`src/rtl/key_event_ctrl_if.sv`:
```
// rtl/key_event_ctrl_if.sv - key event valid/ready port bundle
//
// Purpose: carries one classified key event from the key front end to the
// command logic.
// Signals:
//   evt_valid  event available (master drives)
//   evt_ready  consumer accepts event (slave drives)
//   evt_key    index of the key that produced the event
//   evt_type   0 = short press, 1 = long press
interface key_event_ctrl_if;
  logic       evt_valid;
  logic       evt_ready;
  logic [1:0] evt_key;
  logic       evt_type;

  modport master (output evt_valid, output evt_key, output evt_type, input evt_ready);
  modport slave  (input evt_valid, input evt_key, input evt_type, output evt_ready);
endinterface

```
`src/rtl/key_event_ctrl.sv`:
```
// rtl/key_event_ctrl.sv - four-key debounce, short/long classification, round-robin event port
//
// Purpose: synchronises and debounces four active-low push keys, classifies
// each press as short or long, and delivers the events one at a time through
// a valid/ready port with round-robin fairness between keys.
// Ports:
//   sys_clk       system clock
//   sys_rst_n     asynchronous active-low reset
//   key[3:0]      raw keys, active-low, asynchronous to sys_clk
//   evt           event port (master side of key_event_ctrl_if)
//   key_level     debounced key levels, 1 = held
//   evt_overflow  one-cycle pulse when an event was dropped
module key_event_ctrl #(
  parameter int DEBOUNCE_CYCLES = 1_000_000,
  parameter int LONG_CYCLES     = 50_000_000
) (
  input  logic                     sys_clk,
  input  logic                     sys_rst_n,
  input  logic [3:0]               key,
  key_event_ctrl_if.master         evt,
  output logic [3:0]               key_level,
  output logic                     evt_overflow
);

  localparam logic [23:0] DB_LAST   = 24'(DEBOUNCE_CYCLES - 1);
  localparam logic [25:0] LONG_LAST = 26'(LONG_CYCLES - 1);
  localparam logic [25:0] LONG_MAX  = 26'(LONG_CYCLES);

  typedef enum logic {IDLE, HOLD} state_t;

  state_t      state;
  logic [3:0]  sync1, sync2;
  logic [23:0] db_cnt   [4];
  logic [25:0] hold_cnt [4];
  logic [3:0]  long_fired;
  logic [3:0]  pend, ptype;
  logic [1:0]  rr;

  logic [3:0]  differ, toggle, rise, fall;
  logic [3:0]  long_ev, short_ev, raise, grant, drop;
  logic [1:0]  sel;
  logic        any_pend;

  // Per-key event detection. A long event on the very cycle the key is
  // released still wins, so a press never yields both a long and a short.
  always_comb begin
    differ   = '0;
    toggle   = '0;
    long_ev  = '0;
    for (int i = 0; i < 4; i++) begin
      differ[i]  = (~sync2[i]) != key_level[i];
      toggle[i]  = differ[i] && (db_cnt[i] == DB_LAST);
      long_ev[i] = key_level[i] && !long_fired[i] && (hold_cnt[i] == LONG_LAST);
    end
    rise     = toggle & ~key_level;
    fall     = toggle & key_level;
    short_ev = fall & ~long_fired & ~long_ev;
    raise    = long_ev | short_ev;
  end

  // Round-robin pick: first pending key after the last one accepted.
  always_comb begin
    logic       found;
    logic [1:0] idx;
    found    = 1'b0;
    idx      = '0;
    sel      = '0;
    any_pend = |pend;
    for (int k = 1; k <= 4; k++) begin
      idx = rr + 2'(k);
      if (!found && pend[idx]) begin
        sel   = idx;
        found = 1'b1;
      end
    end
    grant = (state == IDLE && any_pend) ? (4'b0001 << sel) : 4'b0000;
    // A slot being granted this cycle can take the new event without loss.
    drop  = raise & pend & ~grant;
  end

  always_ff @(posedge sys_clk or negedge sys_rst_n) begin
    if (!sys_rst_n) begin
      sync1        <= 4'b1111;
      sync2        <= 4'b1111;
      key_level    <= '0;
      long_fired   <= '0;
      pend         <= '0;
      ptype        <= '0;
      evt_overflow <= 1'b0;
      for (int i = 0; i < 4; i++) begin
        db_cnt[i]   <= '0;
        hold_cnt[i] <= '0;
      end
    end else begin
      sync1        <= key;
      sync2        <= sync1;
      evt_overflow <= |drop;
      for (int i = 0; i < 4; i++) begin
        if (toggle[i]) begin
          key_level[i] <= ~key_level[i];
          db_cnt[i]    <= '0;
        end else if (differ[i]) begin
          db_cnt[i] <= db_cnt[i] + 24'd1;
        end else begin
          db_cnt[i] <= '0;
        end

        if (rise[i])
          hold_cnt[i] <= '0;
        else if (key_level[i] && hold_cnt[i] != LONG_MAX)
          hold_cnt[i] <= hold_cnt[i] + 26'd1;

        if (fall[i])
          long_fired[i] <= 1'b0;
        else if (long_ev[i])
          long_fired[i] <= 1'b1;

        if (raise[i]) begin
          if (!drop[i]) begin
            pend[i]  <= 1'b1;
            ptype[i] <= long_ev[i];
          end
        end else if (grant[i]) begin
          pend[i] <= 1'b0;
        end
      end
    end
  end

  always_ff @(posedge sys_clk or negedge sys_rst_n) begin
    if (!sys_rst_n) begin
      state         <= IDLE;
      evt.evt_valid <= 1'b0;
      evt.evt_key   <= '0;
      evt.evt_type  <= 1'b0;
      rr            <= 2'd3;
    end else begin
      case (state)
        IDLE: begin
          if (any_pend) begin
            evt.evt_key   <= sel;
            evt.evt_type  <= ptype[sel];
            evt.evt_valid <= 1'b1;
            state         <= HOLD;
          end
        end
        HOLD: begin
          if (evt.evt_ready) begin
            rr            <= evt.evt_key;
            evt.evt_valid <= 1'b0;
            state         <= IDLE;
          end
        end
        default: state <= IDLE;
      endcase
    end
  end

endmodule

```
`src/flat_wrapper.sv`:
```
// flat-port wrapper written by rule: the top's interface ports become plain ports
module key_event_ctrl_flat 
#(
  parameter int DEBOUNCE_CYCLES = 1_000_000,
  parameter int LONG_CYCLES     = 50_000_000
)
  (sys_clk, sys_rst_n, key, key_level, evt_overflow, evt_evt_valid, evt_evt_key, evt_evt_type, evt_evt_ready);
  key_event_ctrl_if evt_i ();
  input  logic sys_clk;
  input  logic sys_rst_n;
  input  logic [3:0] key;
  output logic [3:0] key_level;
  output logic evt_overflow;
  output wire logic [$bits(evt_i.evt_valid)-1:0] evt_evt_valid;
  output wire logic [$bits(evt_i.evt_key)-1:0] evt_evt_key;
  output wire logic [$bits(evt_i.evt_type)-1:0] evt_evt_type;
  input wire logic [$bits(evt_i.evt_ready)-1:0] evt_evt_ready;
  assign evt_evt_valid = evt_i.evt_valid;
  assign evt_evt_key = evt_i.evt_key;
  assign evt_evt_type = evt_i.evt_type;
  assign evt_i.evt_ready = evt_evt_ready;
  key_event_ctrl #(.DEBOUNCE_CYCLES(DEBOUNCE_CYCLES), .LONG_CYCLES(LONG_CYCLES)) u_core (.sys_clk(sys_clk), .sys_rst_n(sys_rst_n), .key(key), .evt(evt_i), .key_level(key_level), .evt_overflow(evt_overflow));
endmodule
```
`config.mk`:
```
export PLATFORM = asap7
export DESIGN_NAME = key_event_ctrl_flat
export DESIGN_NICKNAME = d
export VERILOG_FILES = /design/src/rtl/key_event_ctrl_if.sv /design/src/rtl/key_event_ctrl.sv /design/src/flat_wrapper.sv
export SDC_FILE = /design/constraint.sdc
export NUM_CORES = 1
export LEC_CHECK = 0
export ABC_AREA = 0
export BUFFER_PORTS_ARGS = -buffer_cell BUFx2_ASAP7_75t_R
export CORE_MARGIN = 1
export CORE_UTILIZATION = 40
export CORNER = TC
export CTS_CLUSTER_SIZE = 28
export DETAILED_ROUTE_END_ITERATION = 16
export PLACE_DENSITY = 0.59
export SLEW_MARGIN = 20
export SYNTH_ARGS = -nofsm -noshare
export SYNTH_HDL_FRONTEND = slang
export SYNTH_SLANG_ARGS = --single-unit
```
`constraint.sdc`:
```
# times in ps, capacitances in fF
create_clock -name sys_clk -period 440 [get_ports sys_clk]
set_input_delay 22 -clock sys_clk [delete_from_list [all_inputs] [get_ports sys_clk]]
set_output_delay 22 -clock sys_clk [all_outputs]
set_load 3 [all_outputs]
```
==> flow_metrics.tcl, run 1 <==
set metrics [dict create \
    status "completed" \
    yosys.area.top_type "DFFASRHQNx1" \
    cp_slowest_cell "DFFASRHQNx1" \
    reg2reg_slack_ps 42 \
    instances_no_fill 1675 \
    n_antenna_cell 0 \
    placementRows 78 \
    yosys-top-cells-area "DFFASRHQNx1, AND3x1, NAND2x1" \
    numCtsBuffers 29 \
    synthTopCellsByCount "DFFASRHQNx1, AND3x1, NAND2x1, INVx1, OR3x1" \
    totalPowerFinal_mw 1.00 \
    r2r_cells 6 \
    max_stage_delay_ps 76 \
    yosysWarnings 1 \
    m2_length_um 1420 \
    drtPass1Iterations 2 \
    synth_area_per_cell_sq_um 0.150 \
    routed-via-count 12000 \
    tightest_slew_ps 208 \
    dp.cells 1587 \
    place_area_sq_um 195 \
    p_per_area_nw_per_um2 4860 \
    setup_tns_ps 0 \
    dieArea_sq_um 540 \
    hold_class "input pin to asynchronous set/reset pin" \
    min_period_ps 398 \
    dr_wl_m4_um 176 \
    grt_pass1_wl_um 5260 \
    clockRootBuffer "BUFx4" \
    ir_worst_vdd_mv 2.81 \
    grt_max_degree 77 \
    nFillCells 2292 \
    post-place-ws_ps 46.7 \
    drtIter0Drc 241 \
    grt.total_usage_pct 7.17 \
    insertion_delay_ps 103 \
    hold_violations 0 \
    place.gp.congestion 0.568 \
    syn_area_sq_um 180 \
    max_freq_mhz 2510 \
    detail-route-antenna-nets 0 \
    worstSetupPathType "flip-flop to flip-flop" \
    drive_above_1_share_pct 22.1 \
    leakage_nw 148 \
    critical_path.max_fanout 9 \
    setup_viol 0 \
    m3_length_um 1530 \
    fin_ws_ps 42.0 \
    io_buffers 15 \
    maxCapViolCount 0 \
    ctsHoldBuffers 34 \
    period_share_pct 90.5 \
    design_area_sq_um 206 \
    cts_setup_buffers 0 \
    coreArea_sq_um 446 \
    dieWidth_um 23.2 \
    num_io_pins 16 \
    async_flop_share_pct 100 \
    cts.sinks 232 \
    via_per_inst 7.18 \
    clk_pin_slew_ps 15 \
    initial_core_util_pct 40.5 \
    grt_pass1_vias 10900 \
    r2r_start "u_core.db_cnt[72]" \
    rsz0062_at_grt "false" \
    cpMostUsedCell "OR5x1" \
    reg2reg_to "u_core.hold_cnt[100]" \
    wl_per_cell_um 1.92 \
    grt_overflow_total 0 \
    synth_seq_cells 232 \
    skew_ps 8.12 \
    synth_ff_type "DFFASRHQNx1" \
    required_ps 523 \
    synth_top_area_share_pct 48.8 \
    syn-instance-count 1203 \
    syn_to_final_growth_pct 14.4 \
    drc 0 \
    nNetsFinal 1503 \
    die_h_um 23.2 \
    post-dp-hpwl_um 2210 \
    yosysMostFrequentCell "DFFASRHQNx1" \
    cp.arrival_ps 481 \
    clockBufferDepth 3 \
    ys_seq_area_share_pct 48.8 \
    drt-total-wl_um 3210 \
    drv_slew 0 \
    slew_headroom_pct 35.1 \
    crit_chain "OR5x1 > OR4x1 > OR5x1 > AOI211x1 > AND5x1 > AO21x1" \
    crit_path_end_kind "flip-flop" \
    cts-htree-levels 1 \
    ys_types 36 \
    cp-start-kind "flip-flop" \
    cts_tree "done" \
]
==> metal layers <==
layer  GRT usage, %  vias up  share of wire (%)
M7                0        -                  0
M6                0        0                  0
M5             1.36        0                2.4
M4             1.32       61                5.5
M3             13.9      372                 48
M2             18.6     6967                 44
M1                -     4622                  -
==> power by group <==
part           switching [mW]  internal, mW
Combinational          0.0382        0.0158
Sequential            0.00670         0.355
Clock                   0.229         0.357
Total                   0.274         0.728
==> through the flow <==
step	hold slack (ps)	utilization (%)
floorplan	-4.67	-
global placement	27.5	43.8
detailed placement	27.6	43.8
CTS	5.46	46.3
global route	6.10	46.3
finish	9.70	46.3
==> how the worst max path moves through the flow <==
stage / slack (ps) / end / from
global route: 35 / u_core.hold_cnt[100] / u_core.db_cnt[72]
CTS: 44 / u_core.hold_cnt[100] / u_core.db_cnt[72]
floorplan: 51 / u_core.db_cnt[19] / u_core.db_cnt[0]
detailed placement: 47 / u_core.hold_cnt[100] / u_core.db_cnt[72]
finish: 42 / u_core.hold_cnt[100] / u_core.db_cnt[72]
global placement: 50 / u_core.hold_cnt[100] / u_core.db_cnt[72]
==> flip-flops by register name, indices dropped and copies added, names as in the netlist, 2 cells and up <==
signal,count
u_core.rr,2
u_core.db_cnt,96
u_core.sync2,4
u_core.sync1,4
u_core.ptype,4
u_core.evt.evt_key,2
u_core.pend,4
u_core.key_level,4
u_core.hold_cnt,104
u_core.long_fired,4
==> layout make-up <==
class	instances	area [sq um]	share of cell area [%]
multi-input cells	841	85.6	41.5
repair buffers	67	5.44	2.64
tie cells	232	10.1	4.92
well taps	156	4.55	2.21
inverters	93	4.07	1.97
clock inverters	3	0.262	0.127
clock buffers	51	8.24	3.99
flip-flops and latches	232	87.9	42.6
==> logic make-up after synthesis <==
| kind of cell | count (synthesis) | synth area share [%] |
|---|---|---|
| AOI/OAI and AO/OA | 162 | 10.7 |
| xor gates and xnor gates | 50 | 4.45 |
| and+or+nand+nor | 629 | 32.4 |
| buffers and inverters | 129 | 3.75 |
| DFF | 232 | 48.8 |
| other | 1 | 0.0243 |
==> worst max-delay path, delay by kind of cell (launching register included) <==
kind / cells / cell delay (ps)
and+or+nand+nor: 4 / 234
DFF: 1 / 76
AOI/OAI and AO/OA: 2 / 68
==> cells in the final DEF, fill, tap and decap left out, types with 2 or more instances in the layout <==
| cell | Yosys | final |
|---|---|---|
| AND5x1 | 16 | 16 |
| BUFx4 | 0 | 3 |
| OR2x2 | 54 | 54 |
| BUFx3 | 2 | 17 |
| AO221x1 | 3 | 3 |
| NOR2x1 | 34 | 34 |
| OR4x1 | 54 | 54 |
| AND3x1 | 131 | 131 |
| AND4x1 | 35 | 35 |
| AO22x1 | 3 | 3 |
| NAND2x1 | 115 | 115 |
| BUFx2 | 33 | 53 |
| XNOR2x2 | 27 | 27 |
| DFFASRHQNx1 | 232 | 232 |
| XOR2x2 | 23 | 23 |
| INVx1 | 93 | 93 |
| NOR3x1 | 7 | 7 |
| OR3x1 | 86 | 86 |
| OR5x1 | 32 | 32 |
| TIEHIx1 | 1 | 232 |
| AOI221x1 | 2 | 2 |
| AO21x1 | 23 | 23 |
| OA211x2 | 18 | 18 |
| BUFx10 | 0 | 6 |
| AO32x1 | 5 | 5 |
| OA31x2 | 2 | 2 |
| AOI211x1 | 9 | 9 |
| AO211x2 | 2 | 2 |
| BUFx8 | 0 | 38 |
| AOI21x1 | 12 | 12 |
| OA21x2 | 24 | 24 |
| AND2x2 | 63 | 63 |
| OAI21x1 | 56 | 56 |
(Power assumes the default switching activity.)
==> inputs of run 2 (changes only) <==
--- a/config.mk
+++ b/config.mk
@@ -6,12 +6,12 @@
 export NUM_CORES = 1
 export LEC_CHECK = 0
 export ABC_AREA = 0
-export BUFFER_PORTS_ARGS = -buffer_cell BUFx2_ASAP7_75t_R
 export CORE_MARGIN = 1
 export CORE_UTILIZATION = 40
 export CORNER = TC
 export CTS_CLUSTER_SIZE = 28
 export DETAILED_ROUTE_END_ITERATION = 16
+export DONT_BUFFER_PORTS = 1
 export PLACE_DENSITY = 0.59
 export SLEW_MARGIN = 20
 export SYNTH_ARGS = -nofsm -noshare
==> flow_metrics.tcl, run 2 (synthesis results as in run 1) <==
set metrics [dict create \
    status "completed" \
    min_period_ps 403 \
    placementRows 78 \
    max_stage_delay_ps 75 \
    drtPass1Iterations 4 \
    mostFrequentLayoutCells "DFFASRHQNx1, TIEHIx1, AND3x1" \
    grt.total_usage_pct 7.09 \
    nNetsFinal 1493 \
    cp_slowest_cell "DFFASRHQNx1" \
    grt_pass1_wl_um 5230 \
    grt_pass1_vias 10900 \
    crit_chain "OR5x1 > OR5x1 > OR3x1 > OR5x1 > XOR2x2 > AND2x2" \
    critical_path.max_fanout 8 \
    initial_core_util_pct 40.5 \
    drv_slew 0 \
    largest_register_ffs 104 \
    slew_headroom_pct 52.4 \
    n_antenna_cell 0 \
    place.gp.congestion 0.562 \
    via_per_inst 7.23 \
    cts.sinks 232 \
    required_ps 526 \
    regMostFlops "u_core.hold_cnt" \
    rsz0062_at_grt "false" \
    maxCapViolCount 0 \
    post-route-util_pct 46.2 \
    grt_overflow_total 0 \
    crit_family "simple AND/OR/NAND/NOR gates" \
    p_per_area_nw_per_um2 4900 \
    clockBufferDepth 3 \
    drtIter0Drc 257 \
    ir_worst_vdd_mv 2.59 \
    setup_viol 0 \
    hold_violations 0 \
    insertion_delay_ps 107 \
    wl_per_cell_um 1.90 \
    routed-via-count 12000 \
    cp.arrival_ps 489 \
    syn_to_final_growth_pct 14.2 \
    tightest_slew_ps 152 \
    num_io_pins 16 \
    coreArea_sq_um 446 \
    leakage_nw 148 \
    place_area_sq_um 193 \
    dieWidth_um 23.2 \
    drc 0 \
    skew_ps 9.41 \
    clockRootBuffer "BUFx4" \
    cpMostUsedCell "OR5x1" \
    post-dp-hpwl_um 2100 \
    crit_buf_inv 0 \
    setup_tns_ps 0 \
    detail-route-antenna-nets 0 \
    grt_max_degree 146 \
    max_freq_mhz 2480 \
    nFillCells 2256 \
    die_h_um 23.2 \
    io_buffers 0 \
    drt-total-wl_um 3170 \
    clk_pin_slew_ps 16 \
    hold_class "input pin to asynchronous set/reset pin" \
    cp-start-kind "flip-flop" \
    period_share_pct 91.7 \
    dieArea_sq_um 540 \
    design_area_sq_um 206 \
    drive_above_1_share_pct 21.6 \
    cts_tree "done" \
    numCtsBuffers 31 \
    cts-htree-levels 1 \
    top_regs "u_core.hold_cnt (104), u_core.db_cnt (96)" \
    worstSetupPathType "flip-flop to flip-flop" \
    crit_path_end_kind "flip-flop" \
]
[run 2: layout make-up]
class                           instances  area (sq um)  area share [%]
Inverter                               93          4.07            1.97
Clock buffer                           54          8.43            4.09
Clock inverter                          2         0.190          0.0920
Timing Repair Buffer                   55          5.09            2.47
Tie cell                              232          10.1            4.93
Tap cell                              156          4.55            2.21
Multi-Input combinational cell        841          85.6            41.6
Sequential cell                       232          87.9            42.7
[run 2: per-layer routing]
layer	share of wire (%)	track usage [%]	up-vias	wire length [um]
M1	-	-	4602	-
M2	42	17.6	6950	1340
M3	49	14.1	415	1540
M4	6.9	1.87	70	218
M5	2.3	1.23	0	72
M6	0	0	0	0
M7	0	0	-	0
[run 2: repair_timing]
| action | CTS | global route |
|---|---|---|
| endpoints found under the hold margin | 240 | 28 |
| hold buffers | 40 | 3 |
| setup buffers | 0 | 0 |
[run 2: worst paths after layout]
| path | depth (start not counted) | to | slack, ps | start |
|---|---|---|---|---|
| max | 6 | u_core.db_cnt[47] | 37 | u_core.db_cnt[24] |
| min | 7 | u_core.db_cnt[32] | 9 | sys_rst_n |
| max reg2reg | 6 | u_core.db_cnt[47] | 37 | u_core.db_cnt[24] |
| min reg2reg | 1 | u_core.sync2[2] | 43 | u_core.sync1[2] |
| max in group asynchronous | 9 | u_core.sync1[3] | 226 | sys_rst_n |
| min in group sys_clk | 7 | u_core.rr[0] | 19 | evt_evt_ready |
[run 2: through the flow]
| stage | power [mW] | hold WS [ps] | setup slack [ps] | cells |
|---|---|---|---|---|
| finish | 1.01 | 9.11 | 36.6 | 1665 |
| global route | 1.05 | 2.89 | 26.4 | 1665 |
| CTS | 1.02 | 2.40 | 37.8 | 1660 |
| detailed placement | 0.403 | 11.7 | 41.7 | 1564 |
| global placement | 0.403 | 11.7 | 44.6 | 1564 |
| floorplan | 0.401 | -4.67 | 50.8 | 1434 |
[run 2: report_power, final]
part | total, mW | internal, mW | switching (mW) | leakage [nW]
Clock | 0.593 | 0.361 | 0.232 | 11.5
Sequential | 0.362 | 0.355 | 0.00668 | 33.1
Combinational | 0.0549 | 0.0169 | 0.0379 | 103
Total | 1.01 | 0.733 | 0.276 | 148
[run 2: tightest hold or removal path: stages]
cell and delay, ps:
BUFx2 13, BUFx2 16, BUFx2 16, BUFx2 15, BUFx2 15, BUFx2 16, BUFx8 25
==> inputs of run 3 (changes only) <==
--- a/config.mk
+++ b/config.mk
@@ -7,12 +7,12 @@
 export LEC_CHECK = 0
 export ABC_AREA = 0
 export CORE_MARGIN = 1
-export CORE_UTILIZATION = 40
+export CORE_UTILIZATION = 35
 export CORNER = TC
 export CTS_CLUSTER_SIZE = 28
 export DETAILED_ROUTE_END_ITERATION = 16
 export DONT_BUFFER_PORTS = 1
-export PLACE_DENSITY = 0.59
+export PLACE_DENSITY = 0.53
 export SLEW_MARGIN = 20
 export SYNTH_ARGS = -nofsm -noshare
 export SYNTH_HDL_FRONTEND = slang
==> constraint.sdc (replaced) <==
# times in ps, capacitances in fF
create_clock -name sys_clk -period 440 [get_ports sys_clk]
set_input_delay 88 -clock sys_clk [delete_from_list [all_inputs] [get_ports sys_clk]]
set_output_delay 88 -clock sys_clk [all_outputs]
set_load 3 [all_outputs]
==> flow_metrics.tcl, run 3 (synthesis results as in run 1) <==
set metrics [dict create \
    maxCapViolCount 0 \
    placementRows 83 \
    status "completed" \
    grt_max_degree 62 \
    drive_above_1_share_pct 18.4 \
    tightest_slew_ps 215 \
    die_h_um 24.7 \
    fin_ws_ps 30.7 \
    dieWidth_um 24.7 \
    period_share_pct 93.0 \
    p_per_area_nw_per_um2 4610 \
    cp_slowest_cell "OR5x1" \
    setup_viol 0 \
    drtPass1Iterations 4 \
    cp-start-kind "flip-flop" \
    clk_pin_slew_ps 15 \
    worstSetupPathType "flip-flop to flip-flop" \
    required_ps 509 \
    hold_ws_ps 4.29 \
    cp.arrival_ps 478 \
    clockRootBuffer "BUFx8" \
    largest_register_ffs 104 \
    cts.sinks 232 \
    num_io_pins 16 \
    critical_path.max_fanout 10 \
    numCtsBuffers 16 \
    crit_family "simple AND/OR/NAND/NOR gates" \
    cts-htree-levels 1 \
    io_buffers 0 \
    slew_headroom_pct 32.7 \
    grt_overflow_total 0 \
    drt-total-wl_um 3300 \
    instances_no_fill 1616 \
    initial_core_util_pct 35.6 \
    min_period_ps 409 \
    n_antenna_cell 0 \
    design_area_sq_um 201 \
    m2_usage_pct 16.5 \
    grt_pass1_vias 10600 \
    regMostFlops "u_core.hold_cnt" \
    nNetsFinal 1447 \
    crit_path_end_kind "flip-flop" \
    grt_use_m4_pct 1.28 \
    cts_tree "done" \
    hold_class "input pin to asynchronous set/reset pin" \
    clockBufferDepth 3 \
    gr-usage-m3_pct 12.7 \
    grt.total_usage_pct 6.43 \
    drc 0 \
    post-dp-hpwl_um 2130 \
    totalPowerFinal_uw 928 \
    top_usage_layer "M2" \
    crit_buf_inv 0 \
    crit_chain "OR5x1 > OR4x1 > OR4x1 > OR4x1 > XOR2x2 > AND2x2" \
    skew_ps 8.75 \
    dieArea_sq_um 610 \
    drv_slew 0 \
    grt_pass1_wl_um 5310 \
    wl_per_cell_um 2.04 \
    rsz0062_at_grt "false" \
    place_area_sq_um 193 \
    mostFrequentLayoutCells "DFFASRHQNx1, TIEHIx1, AND3x1" \
    leakage_nw 143 \
    coreArea_sq_um 507 \
    place.gp.congestion 0.557 \
    insertion_delay_ps 86 \
    via_per_inst 7.36 \
    setup_tns_ps 0 \
    max_freq_mhz 2440 \
    cpMostUsedCell "OR4x1" \
    hold_violations 0 \
    ir_worst_vdd_mv 2.74 \
    detail-route-antenna-nets 0 \
    max_stage_delay_ps 78 \
    post-place-ws_ps 34.4 \
    drtIter0Drc 185 \
    post-route-util_pct 39.7 \
    top_regs "u_core.hold_cnt (104), u_core.db_cnt (96)" \
    syn_to_final_growth_pct 11.7 \
    routed-via-count 11900 \
    dp.cells 1574 \
]
run 3: changes by cell type in the layout (fill, tap and decap cells not counted):
cell        previous run  this run
BUFx10                 4         2
BUFx16f                0        14
BUFx2                 50        15
BUFx24                 2         0
BUFx4                  3         0
BUFx8                 40         8
CKINVDCx10             0         1
INVx4                  0         1
INVx6                  1         0
run 3: metal layers:
layer  up-vias  wire length [um]
M1        4497                 -
M2        7004              1470
M3         356              1600
M4          35               167
M5           0                57
M6           0                 0
M7           -                 0
run 3: final timing paths:
kind	from	to	slack [ps]	depth (start not counted)
worst max-delay path	u_core.db_cnt[0]	u_core.db_cnt[19]	31	6
worst min-delay path	sys_rst_n	u_core.db_cnt[40]	4	1
worst max register to register	u_core.db_cnt[0]	u_core.db_cnt[19]	31	6
worst min register to register	u_core.sync1[3]	u_core.sync2[3]	47	1
max in group asynchronous	sys_rst_n	u_core.sync2[1]	317	1
min in group sys_clk	key[0]	u_core.sync1[0]	19	2
run 3: final cells by class:
type	count	area, sq um
fill	2470	306
tap	166	4.84
tie	232	10.1
timing repair buffer	24	2.20
multi-input combinational	841	85.6
clock buffer	25	6.07
clock inverter	3	0.510
inverter	93	4.07
sequential	232	87.9
run 3: report_power, final:
group	switching [mW]	internal, mW
registers	0.00657	0.355
clock network	0.229	0.289
logic	0.0372	0.0116
total	0.273	0.655
run 3: repair_timing:
action                    in CTS  in global routing
hold buffers                  14                  0
hold endpoints to repair      61                  0
setup buffers                  0                  0
